**config.mk**
```make
export PLATFORM = asap7
export DESIGN_NAME = tone_gen
export DESIGN_NICKNAME = d
export VERILOG_FILES = /design/src/rtl/tone_gen.sv
export SDC_FILE = /design/constraint.sdc
export NUM_CORES = 1
export LEC_CHECK = 0
export ABC_CLOCK_PERIOD_IN_PS = 380
export BUFFER_PORTS_ARGS = -buffer_cell BUFx2_ASAP7_75t_R
export CORE_MARGIN = 1.5
export CORE_UTILIZATION = 55
export CORNER = TC
export CTS_CLUSTER_DIAMETER = 20
export CTS_CLUSTER_SIZE = 28
export DETAILED_ROUTE_END_ITERATION = 8
export PLACE_DENSITY_LB_ADDON = 0.1
export SLEW_MARGIN = 10
export SYNTH_ARGS = -nofsm -noshare
export SYNTH_HDL_FRONTEND = slang
export SYNTH_SLANG_ARGS = --single-unit
export TNS_END_PERCENT = 20
```
**constraint.sdc**
```tcl
# times in ps, capacitances in fF
create_clock -name clk_in -period 380 [get_ports clk_in]
set_clock_uncertainty 15 [all_clocks]
set_input_delay 19 -clock clk_in [delete_from_list [all_inputs] [get_ports clk_in]]
set_output_delay 19 -clock clk_in [all_outputs]
set_load 10 [all_outputs]
```
**src/rtl/tone_gen.sv**
```systemverilog
// Programmable square-wave tone generator on the 8-bit I/O bus.
// Half-period divider, timed bursts in TICK_CYCLES units, busy/done status.
module tone_gen #(
   parameter int DIV_W       = 16,
   parameter int TICK_CYCLES = 1000,
   parameter int DUR_W       = 8
) (
   input  logic       clk_in,
   input  logic       rst_n,
   input  logic       CS_N,
   input  logic       IOW_N,
   input  logic [1:0] addr,
   input  logic [7:0] din,
   output logic       tone_out,
   output logic       busy,
   output logic       done
);

   localparam int TICK_W = (TICK_CYCLES > 1) ? $clog2(TICK_CYCLES) : 1;
   localparam logic [TICK_W-1:0] TICK_LAST = TICK_W'(TICK_CYCLES - 1);

   typedef enum logic {IDLE, RUN} state_t;

   typedef struct packed {
      logic       stb;
      logic [1:0] addr;
      logic [7:0] data;
   } wr_req_t;

   state_t            state;
   logic              wr_act, wr_act_d;
   wr_req_t           req;
   logic [DIV_W-1:0]  div_reg, div_cnt;
   logic [DUR_W-1:0]  dur_reg, dur_cnt;
   logic [TICK_W-1:0] tick_cnt;
   logic              mode;
   logic              ctrl_wr, tick_wrap;

   // One commit per strobe assertion: only the first cycle of a held strobe counts.
   always_comb begin
      wr_act    = ~CS_N & ~IOW_N;
      req.stb   = wr_act & ~wr_act_d;
      req.addr  = addr;
      req.data  = din;
      ctrl_wr   = req.stb && (req.addr == 2'd3);
      tick_wrap = (tick_cnt == TICK_LAST);
   end

   always_ff @(posedge clk_in or negedge rst_n) begin
      if (!rst_n) begin
         state    <= IDLE;
         wr_act_d <= 1'b0;
         div_reg  <= '0;
         dur_reg  <= '0;
         div_cnt  <= '0;
         dur_cnt  <= '0;
         tick_cnt <= '0;
         mode     <= 1'b0;
         tone_out <= 1'b0;
         busy     <= 1'b0;
         done     <= 1'b0;
      end else begin
         wr_act_d <= wr_act;
         done     <= 1'b0;

         if (req.stb) begin
            unique case (req.addr)
               2'd0: div_reg[7:0]       <= req.data;
               2'd1: div_reg[DIV_W-1:8] <= req.data[DIV_W-9:0];
               2'd2: dur_reg            <= req.data[DUR_W-1:0];
               2'd3: mode               <= req.data[1];
            endcase
         end

         // A ctrl write overrides whatever the running burst would do this edge.
         if (ctrl_wr) begin
            tone_out <= 1'b0;
            if (req.data[0]) begin
               div_cnt  <= '0;
               tick_cnt <= '0;
               dur_cnt  <= dur_reg;
               if (req.data[1] && (dur_reg == '0)) begin
                  state <= IDLE;
                  busy  <= 1'b0;
                  done  <= 1'b1;
               end else begin
                  state <= RUN;
                  busy  <= 1'b1;
               end
            end else begin
               state <= IDLE;
               busy  <= 1'b0;
            end
         end else if (state == RUN) begin
            if (div_cnt == div_reg) begin
               div_cnt  <= '0;
               tone_out <= ~tone_out;
            end else begin
               div_cnt <= div_cnt + 1'b1;
            end

            if (mode) begin
               tick_cnt <= tick_wrap ? '0 : tick_cnt + 1'b1;
               if (tick_wrap) begin
                  if (dur_cnt == DUR_W'(1)) begin
                     state    <= IDLE;
                     busy     <= 1'b0;
                     tone_out <= 1'b0;
                     done     <= 1'b1;
                  end else begin
                     dur_cnt <= dur_cnt - 1'b1;
                  end
               end
            end
         end
      end
   end

endmodule

```
==> PnR_summary.wiki, run 1 <==
{| class="wikitable"
! Metric !! Value
|-
| Synthesis warning total || 1
|-
| RD Place Congestion || about 0.58
|-
| Proportion of netlist area held by the largest area contributor || 49.2%
|-
| Setup WS pre-CTS || around 47 ps
|-
| Total setup violations reported at the end of the flow || 0
|-
| Antenna viol nets, final || 0
|-
| MaxCap Viol Count || 0
|-
| Ordered cell list for the critical path || AND3x1 > NAND3x1 > AO21x1 > OR4x1 > XOR2x2 > AND2x2
|-
| Global-route usage over all layers || 7.60%
|-
| Number of gates on the worst path with buffers counted || 6
|-
| Clock tree from TritonCTS || built
|-
| Number of antenna repair diodes || 0
|-
| Later-pin clock latency in the skew report || approximately 66 ps
|-
| Layout cell share with drive strength beyond 1 || 34.3%
|-
| Total design power || around 0.52 mW
|-
| Actual transition at the worst max-transition pin || between 200 and 250 ps
|-
| Buffers added on ports || 16
|-
| F_max || slightly below 3000 MHz
|-
| M4 layer usage reported by global route || 1.85%
|-
| Synth cell count leaders || DFFASRHQNx1_ASAP7_75t_R, NAND2x1_ASAP7_75t_R, OA21x2_ASAP7_75t_R
|-
| Netlist cell types || 28
|-
| Cell area after synthesis || a little under 50 sq um
|-
| Top Family by Delay on Critical Path || simple AND/OR/NAND/NOR gates
|-
| Worst hold-check path type || in2async
|-
| P_leak || about 41 nW
|-
| Clock tree root driver cell || BUFx2_ASAP7_75t_R
|-
| Die height || 12.5 microns
|-
| Core area || 86.8 sq um
|-
| Number of standard cells after synthesis || between 300 and 400
|-
| Site row count || 34
|-
| Post-layout utilization of the core || between 60% and 70%
|-
| Total half-perimeter wirelength after legalization and detailed placement || around 600 microns
|-
| Total power per unit cell area || roughly 9000 mW/mm^2
|-
| Die outline area || roughly 160 sq um
|-
| Result of the run || finished, violations left
|-
| CP max-delay cell || DFFASRHQNx1_ASAP7_75t_R
|-
| Sequential fraction of the synthesis area || roughly half
|-
| Main synth FF type || DFFASRHQNx1_ASAP7_75t_R
|-
| Synthesis-to-finish area growth || 19.7%
|-
| Worst reg-to-reg setup slack || 37 ps
|-
| Horizontal extent of the die || roughly 12 microns
|-
| Number of global-route vias before repair || between 3000 and 4000
|-
| Asr flop ratio synth || 100%
|-
| Number of H-tree levels || 3
|-
| Initial Utilization || a little under three fifths
|-
| Arrival time at the worst endpoint || 376 ps
|-
| IR Drop Worst-Case VDD || ~2.4 mV
|-
| Number of buffers and inverters on the critical path || 0
|-
| # nets final || ~460
|-
| Count of routing violations after the opening detailed-route iteration || 118
|-
| Routing usage on M3 || ~14%
|-
| Final worst path period share || 90.3%
|-
| Final critical path time including I/O delays and setup || around 340 ps
|-
| Count leader, synth || DFFASRHQNx1_ASAP7_75t_R
|-
| Delay of the slowest critical-path stage || 69 ps
|-
| Sinks on Clock Net || 64
|-
| M2 Usage GRT || 19.2%
|-
| Relative slew slack || between 20 and 30%
|-
| Final hold violation count || 3
|-
| GRT busiest layer || M2
|-
| Post-cts gate resize count || 0
|-
| Grt total ovfl || 0
|-
| Avg Cell Area, Syn || 0.153 sq um
|-
| Cell type with the highest aggregate area in the netlist || DFFASRHQNx1_ASAP7_75t_R
|-
| Cell types with the largest area share after synthesis || DFFASRHQNx1_ASAP7_75t_R, OA21x2_ASAP7_75t_R, NAND2x1_ASAP7_75t_R
|-
| Unrepaired setup endpoints after global routing || no
|-
| Clock slew seen by the registers of the worst setup and hold paths || roughly 40 ps
|-
| # DRC || 0
|-
| Largest driver fanout on the critical path || 13
|-
| Max Root-Sink Buffers || 2
|-
| Count of vias placed by the detailed router || about 3400
|-
| Minimum hold slack || -1.68 ps
|-
| Number of flip-flops and latches in the synthesized netlist || 64
|-
| Number of cell instances on the worst register-to-register path || 6
|-
| Total detailed-routing wirelength || 907 microns
|-
| Element type at the critical path start || register
|-
| Final sum of negative setup slack || 0 ps
|-
| Final number of max-transition violations || 0
|-
| Failing checks || hold timing
|-
| Number of buffers inserted during clock tree synthesis || 9
|-
| Routed length per instance || 1.75 microns
|-
| Largest net degree at the start of global routing || 65
|-
| Min setup slack post-route || 36.8 ps
|-
| Vias per Instance || around 6.7
|-
| Setup Crit Path Kind || reg2reg
|-
| Worst setup EP type || register
|-
| Critical path required time || 413 ps
|-
| Global-route wire length before repair || between 1500 and 2000 microns
|-
| Count of boundary I/O pins || 17
|-
| Number of search-and-repair iterations in the first detailed-routing pass || 3
|}
## tightest hold or removal path: stages
cell	delay (ps)
BUFx2_ASAP7_75t_R	13
BUFx2_ASAP7_75t_R	16
BUFx2_ASAP7_75t_R	16
BUFx3_ASAP7_75t_R	61
## cell type report
type / count / area [sq um]
sequential: 64 / 24.3
tie: 64 / 2.80
fill: 480 / 27.7
clock buffer: 9 / 0.656
tap: 68 / 1.98
timing repair buffer: 59 / 4.36
multi-input combinational: 225 / 23.2
clock inverter: 7 / 0.875
inverter: 21 / 0.919
## kinds of logic (layout without fill, tap and decap cells)
kind of cell	count (synthesis)	in the layout	synth area share (%)
and+or+nand+nor	121	121	22.5
AOI/OAI and AO/OA	82	82	17.5
DFF	64	64	49.2
buffers and inverters	33	96	3.66
xor gates and xnor gates	22	22	7.15
other	1	64	0.0886
## power by group
group	internal (mW)	leakage, nW	switching [mW]
registers	0.209	11.0	0.0455
logic	0.0871	28.3	0.0582
clock network	0.0342	1.42	0.0848
## per-layer routing
layer | part of all wire (%) | routed length, microns
M7 | 0 | 0
M6 | 0 | 0
M5 | 2.1 | 19
M4 | 8.2 | 74
M3 | 48 | 439
M2 | 41 | 374
## placed cells by master (no fill, tap or decap), drive strengths merged, types with 13 or more instances in the layout
master      n
AND2       13
AND3       22
AO21       20
BUF        68
DFFASRHQN  64
INV        27
NAND2      39
OA21       35
OR3        15
TIEHI      64
XOR2       21
## stage by stage
| stage | cell area (sq um) | hold WS, ps | instances |
|---|---|---|---|
| 2_1_floorplan | 52.1 | -17.2 | 386 |
| 3_3_place_gp | 54.7 | 25.9 | 462 |
| 3_5_place_dp | 54.7 | 26.1 | 462 |
| 4_1_cts | 59.0 | 0.538 | 516 |
| 5_1_grt | 59.1 | 3.34 | 517 |
| 6_report | 59.1 | -1.68 | 517 |
## path summary, 6_finish.rpt
path                       startpoint     endpoint
max                          wr_act_d   div_cnt[6]
max in group asynchronous       rst_n  div_cnt[14]
min in group clk_in              CS_N     wr_act_d
min reg2reg                dur_cnt[3]   dur_cnt[3]
min                             rst_n   dur_cnt[5]
max reg2reg                  wr_act_d   div_cnt[6]
## repair_timing
item | in CTS | in global routing
setup buffers | 0 | 0
hold endpoints to repair | 102 | 1
endpoints found under the setup margin | 0 | 0
hold buffers | 38 | 1
No activity file was read; power rests on OpenSTA's default activity.
==> run 2: changes to the inputs <==
CORE_ASPECT_RATIO = 1.5   (was not set)
==> PnR_summary.wiki, run 2 (same netlist as run 1, synthesis figures left out) <==
{| class="wikitable"
! Metric !! Value
|-
| Total half-perimeter wirelength after legalization and detailed placement || 658 microns (+6.7%)
|-
| P_int || 0.377 mW (+14%)
|-
| Count of placed standard cells in the final layout, fillers left out || 526 (+1.7%)
|-
| Final sum of negative setup slack || 0 ps (unchanged)
|-
| Number of buffers inserted by post-CTS setup repair || 0 (unchanged)
|-
| Horizontal extent of the die || 10.7 microns (-14%)
|-
| Critical path required time || 411 ps (-2 ps)
|-
| Final critical path time including I/O delays and setup || 351 ps (+7.67 ps)
|-
| Number of global-route vias before repair || 3123 (+1.6%)
|-
| IR Drop Worst-Case VDD || 3.39 mV (+39%)
|-
| Clock tree root driver cell || BUFx4_ASAP7_75t_R
|-
| Total of hold buffers inserted after clock tree synthesis || 24 (-37%)
|-
| Setup WS pre-CTS || 34.8 ps (-12.5 ps)
|-
| Global-route usage over all layers || 7.44% (-0.15 points)
|-
| Die outline area || 157 sq um (+0.76%)
|-
| Arrival time at the worst endpoint || 382 ps (+5 ps)
|-
| Die height || 14.6 microns (+17%)
|-
| Element type at the critical path start || register
|-
| Most frequent cells in the layout || DFFASRHQNx1_ASAP7_75t_R, TIEHIx1_ASAP7_75t_R, BUFx2_ASAP7_75t_R, NAND2x1_ASAP7_75t_R, OA21x2_ASAP7_75t_R
|-
| RD Place Congestion || 0.544 (-5.9%)
|-
| Result of the run || completed
|-
| Placed Instances || 480 (+3.9%)
|-
| Layout cell share with drive strength beyond 1 || 33.3% (-1.0 points)
|-
| Vias per Instance || 6.36 (-4.5%)
|-
| Sw Share || 31.4% (-4.9 points)
|-
| Min setup slack post-route || 29.1 ps (-7.67 ps)
|-
| MaxCap Viol Count || 0 (unchanged)
|-
| Minimum hold slack || 8.18 ps (+9.86 ps)
|-
| Number of antenna repair diodes || 0 (unchanged)
|-
| Proportion of power drawn by flip-flops and latches || 46.2% (-2.8 points)
|-
| Largest net degree at the start of global routing || 35 (-46%)
|-
| Count of routing violations after the opening detailed-route iteration || 98 (-17%)
|-
| Sinks on Clock Net || 64 (unchanged)
|-
| # nets final || 452 (-1.3%)
|-
| Clock slew seen by the registers of the worst setup and hold paths || 21 ps (-18 ps)
|-
| Count of vias placed by the detailed router || 3343 (-2.8%)
|-
| Actual transition at the worst max-transition pin || 158 ps (-70.0 ps)
|-
| Unrepaired setup endpoints after global routing || no
|-
| Relative slew slack || 50.7% (+22 points)
|-
| Max Root-Sink Buffers || 2 (unchanged)
|-
| Setup Crit Path Kind || reg2reg
|-
| Number of buffers inserted during clock tree synthesis || 9 (unchanged)
|-
| Later-pin clock latency in the skew report || 62 ps (-4 ps)
|-
| P_leak || 41.2 nW (+1.2%)
|-
| Post-layout utilization of the core || 67.8% (-0.30 points)
|-
| Total power per unit cell area || 9260 mW/mm^2 (+5.5%)
|-
| Initial Utilization || 56.4% (-0.53 points)
|-
| Number of search-and-repair iterations in the first detailed-routing pass || 4 (+1)
|-
| # DRC || 0 (unchanged)
|-
| Routed length per instance || 1.73 microns (-1.3%)
|-
| Clock tree from TritonCTS || built
|-
| Count of boundary I/O pins || 17 (unchanged)
|-
| Final hold violation count || 0 (-3)
|-
| Part of the power in combinational logic || 26.3% (-1.7 points)
|-
| Global-route wire length before repair || 1470 microns (-2.3%)
|-
| Site row count || 42 (+24%)
|-
| Largest driver fanout on the critical path || 8 (-5)
|-
| Total setup violations reported at the end of the flow || 0 (unchanged)
|-
| Clock Power Share || 27.4% (+4.5 points)
|-
| Core area || 87.6 sq um (+0.94%)
|-
| Final worst path period share || 92.3% (+2.0 points)
|-
| Antenna viol nets, final || 0 (unchanged)
|-
| Worst setup EP type || register
|-
| Synthesis-to-finish area growth || 20.3%
|-
| Buffers added on ports || 16 (unchanged)
|-
| Worst hold-check path type || in2reg
|-
| Number of H-tree levels || 3 (unchanged)
|-
| Post-cts gate resize count || 0 (unchanged)
|-
| Final number of max-transition violations || 0 (unchanged)
|-
| Net load switching power || 0.173 mW (-8.4%)
|-
| F_max || 2850 MHz (-2.2%)
|-
| Total detailed-routing wirelength || 911 microns (+0.44%)
|-
| Grt total ovfl || 0 (unchanged)
|}
run 2: path summary, 6_finish.rpt:
path	slack (ps)	from	end	cells after the start
min in group asynchronous	13	rst_n	tick_cnt[9]	5
worst min register to register	48	dur_cnt[3]	dur_cnt[3]	1
worst min-delay path	8	din[1]	done	4
max in group asynchronous	280	rst_n	div_cnt[9]	5
worst max register to register	29	div_cnt[4]	div_cnt[11]	6
worst max-delay path	29	div_cnt[4]	div_cnt[11]	6
run 2: stage by stage:
stage / power (mW) / area [sq um]
after CTS: 0.549 / 58.9
after global placement: 0.395 / 55.4
after detailed placement: 0.397 / 55.4
after global routing: 0.567 / 59.4
after floorplan: 0.371 / 52.1
final: 0.550 / 59.4
run 2: layout make-up:
type / count / area, sq um
tie cells: 64 / 2.80
well taps: 84 / 2.45
repair buffers: 53 / 3.95
flip-flops and latches: 64 / 24.3
fillers: 457 / 28.2
inverters: 21 / 0.919
clock buffers: 14 / 1.68
multi-input cells: 225 / 23.2
clock inverters: 1 / 0.0875
run 2: power by group through the flow:
stage                     Sequential (mW)  Combinational [mW]  Clock, mW
after floorplan                     0.252               0.118          0
after global placement              0.258               0.137          0
final                               0.254               0.145      0.151
after detailed placement            0.259               0.138          0
after CTS                           0.254               0.143      0.152
after global routing                0.257               0.151      0.159
run 2: critical path, stage by stage (launching register included):
cell	delay, ps
DFFASRHQNx1_ASAP7_75t_R	77
OR4x1_ASAP7_75t_R	49
OR3x1_ASAP7_75t_R	35
AO21x1_ASAP7_75t_R	44
OR4x1_ASAP7_75t_R	55
XOR2x2_ASAP7_75t_R	40
AND2x4_ASAP7_75t_R	18
run 2: routing by layer:
metal | share of wire, % | track usage (%) | wire [microns]
M3 | 57 | 16.7 | 515
M7 | 0.22 | 0 | 2
M4 | 6.7 | 1.84 | 61
M6 | 0 | 0 | 0
M2 | 34 | 14.9 | 312
M5 | 2.1 | 2.62 | 19
==> run 3: changes to the inputs <==
CORE_ASPECT_RATIO = 1.75   (was 1.5)
GPL_TIMING_DRIVEN = 0   (was not set)
HOLD_SLACK_MARGIN = 12.0   (was not set)
==> PnR_summary.wiki, run 3 (same netlist as run 1, synthesis figures left out) <==
{| class="wikitable"
! Metric !! Value
|-
| Count of vias placed by the detailed router || 3525 (+5.4%)
|-
| Min setup slack post-route || 19.6 ps (-9.49 ps)
|-
| Total setup violations reported at the end of the flow || 0 (unchanged)
|-
| M2 Wirelength || 311 microns (-0.32%)
|-
| Result of the run || completed
|-
| Clock slew seen by the registers of the worst setup and hold paths || 20 ps (about the same)
|-
| Die height || 15.5 microns (+6.4%)
|-
| WL M3 || 573 microns (+11%)
|-
| Grt total ovfl || 0 (unchanged)
|-
| RD Place Congestion || 0.554 (+1.9%)
|-
| Critical path required time || 409 ps (-2 ps)
|-
| Delay of the slowest critical-path stage || 84 ps (+7 ps)
|-
| Number of H-tree levels || 3 (unchanged)
|-
| Die outline area || 158 sq um (+0.68%)
|-
| Core area || 86.6 sq um (-1.1%)
|-
| F_max || 2770 MHz (-2.6%)
|-
| Arrival time at the worst endpoint || 389 ps (+8 ps)
|-
| Unrepaired setup endpoints after global routing || no
|-
| Sinks on Clock Net || 64 (unchanged)
|-
| Initial Utilization || 57.0% (+0.63 points)
|-
| Total power per unit cell area || 9190 mW/mm^2 (-0.76%)
|-
| # DRC || 0 (unchanged)
|-
| Buffers added on ports || 16 (unchanged)
|-
| Total half-perimeter wirelength after legalization and detailed placement || 673 microns (+2.2%)
|-
| MaxCap Viol Count || 0 (unchanged)
|-
| Relative slew slack || 80.1% (+29 points)
|-
| Setup Crit Path Kind || reg2reg
|-
| Vias per Instance || 6.35 (about the same)
|-
| Final worst path period share || 94.8% (+2.5 points)
|-
| Most frequent cells in the layout || BUFx2_ASAP7_75t_R, DFFASRHQNx1_ASAP7_75t_R, TIEHIx1_ASAP7_75t_R, NAND2x1_ASAP7_75t_R, OA21x2_ASAP7_75t_R
|-
| Setup WS pre-CTS || 29.0 ps (-5.79 ps)
|-
| Later-pin clock latency in the skew report || 62 ps (about the same)
|-
| Total design power || 0.568 mW (+3.3%)
|-
| Routed length per instance || 1.77 microns (+2.4%)
|-
| Clock tree from TritonCTS || built
|-
| Final number of max-transition violations || 0 (unchanged)
|-
| Element type at the critical path start || register
|-
| Largest driver fanout on the critical path || 8 (unchanged)
|-
| Max Root-Sink Buffers || 2 (unchanged)
|-
| Number of global-route vias before repair || 3311 (+6.0%)
|-
| # nets final || 475 (+5.1%)
|-
| Horizontal extent of the die || 10.2 microns (-5.3%)
|-
| Number of search-and-repair iterations in the first detailed-routing pass || 2 (-2)
|-
| Largest net degree at the start of global routing || 65 (+86%)
|-
| Final sum of negative setup slack || 0 ps (unchanged)
|-
| Total detailed-routing wirelength || 984 microns (+8.0%)
|-
| Sequential cell area in the final layout || 24.3 sq um (unchanged)
|-
| Count of routing violations after the opening detailed-route iteration || 92 (-6.1%)
|-
| Site row count || 45 (+7.1%)
|-
| Most common cell type on the critical path || OR4x1_ASAP7_75t_R
|-
| Global-route wire length before repair || 1600 microns (+9.3%)
|-
| Actual transition at the worst max-transition pin || 63.7 ps (-94.2 ps)
|-
| Fill cell instance count of the final layout || 429 (-6.1%)
|-
| IR Drop Worst-Case VDD || 2.46 mV (-28%)
|-
| Number of antenna repair diodes || 0 (unchanged)
|-
| Count of boundary I/O pins || 17 (unchanged)
|-
| Clock tree root driver cell || BUFx4_ASAP7_75t_R
|-
| Global-route usage over all layers || 7.95% (+0.51 points)
|-
| Worst hold-check path type || in2reg
|-
| Worst reg-to-reg setup slack || 20 ps (-9 ps)
|-
| Layout cell share with drive strength beyond 1 || 36.6% (+3.3 points)
|-
| Antenna viol nets, final || 0 (unchanged)
|-
| Commonest non-fill, non-tap cell in the layout || BUFx2_ASAP7_75t_R
|-
| Routed M4 length || 73 microns (+20%)
|-
| P_leak || 44.3 nW (+7.3%)
|-
| Number of buffers inserted during clock tree synthesis || 9 (unchanged)
|-
| Synthesis-to-finish area growth || 25.3%
|-
| Number of buffers inserted by post-CTS setup repair || 0 (unchanged)
|-
| Multi-input gate area in the final layout || 23.2 sq um (unchanged)
|-
| Worst setup EP type || register
|-
| CP max-delay cell || DFFASRHQNx1_ASAP7_75t_R
|-
| Final critical path time including I/O delays and setup || 360 ps (+9.49 ps)
|-
| Final hold violation count || 0 (unchanged)
|-
| Ordered cell list for the critical path || OR4x1 > OR3x1 > AO21x1 > BUFx3 > OR4x1 > XOR2x2 > AND2x4
|}
run 3: path summary, 6_finish.rpt:
| check | endpoint | cells after the start | start |
|---|---|---|---|
| hold / removal | div_reg[13] | 5 | din[5] |
| setup reg to reg | div_cnt[11] | 7 | div_cnt[3] |
| min in group asynchronous | dur_reg[6] | 6 | rst_n |
| max in group asynchronous | done | 6 | rst_n |
| hold reg to reg | dur_cnt[4] | 1 | dur_cnt[4] |
| setup / recovery | div_cnt[11] | 7 | div_cnt[3] |
run 3: report_power, final:
| part | leakage, nW | switching (mW) | internal (mW) |
|---|---|---|---|
| Sequential | 11.0 | 0.0478 | 0.210 |
| Clock | 2.48 | 0.0690 | 0.0916 |
| Combinational | 30.8 | 0.0585 | 0.0910 |
run 3: final cells by class:
class,count,share of cell area [%]
clock inverter,1,0.118
inverter,21,1.49
buffer,12,1.44
tap,90,4.25
sequential,64,39.2
multi-input combinational,225,37.6
clock buffer,14,3.00
timing repair buffer,64,8.35
tie,64,4.53
run 3: routing by layer:
layer	track usage, %	vias up	part of all wire, %
M3	18.0	181	58
M7	0	-	0
M2	16.1	1997	32
M5	2.30	0	2.6
M1	-	1322	-
M6	0	0	0
M4	1.83	25	7.4
run 3: through the flow:
stage | hold WS, ps | utilization, % | instances | area [sq um]
2_1_floorplan | -17.2 | - | 386 | 52.1
3_3_place_gp | 25.6 | 64.5 | 492 | 55.9
3_5_place_dp | 26.0 | 64.5 | 492 | 55.9
4_1_cts | 17.1 | 70.3 | 549 | 60.9
5_1_grt | 16.8 | 71.4 | 555 | 61.8
6_report | 19.5 | 71.4 | 555 | 61.8
run 3: critical path: cells and delay by family, from the launching register on:
family / cells / cell delay (ps)
simple gates: 4 / 153
flops: 1 / 84
xor+xnor: 1 / 40
buf+inv: 1 / 25
compound gates: 1 / 24
run 3: timing repair:
action,4_1_cts,5_1_grt
gates resized for setup,0,0
endpoints found under the hold margin,96,64
endpoints found under the setup margin,0,0
hold buffers,42,4
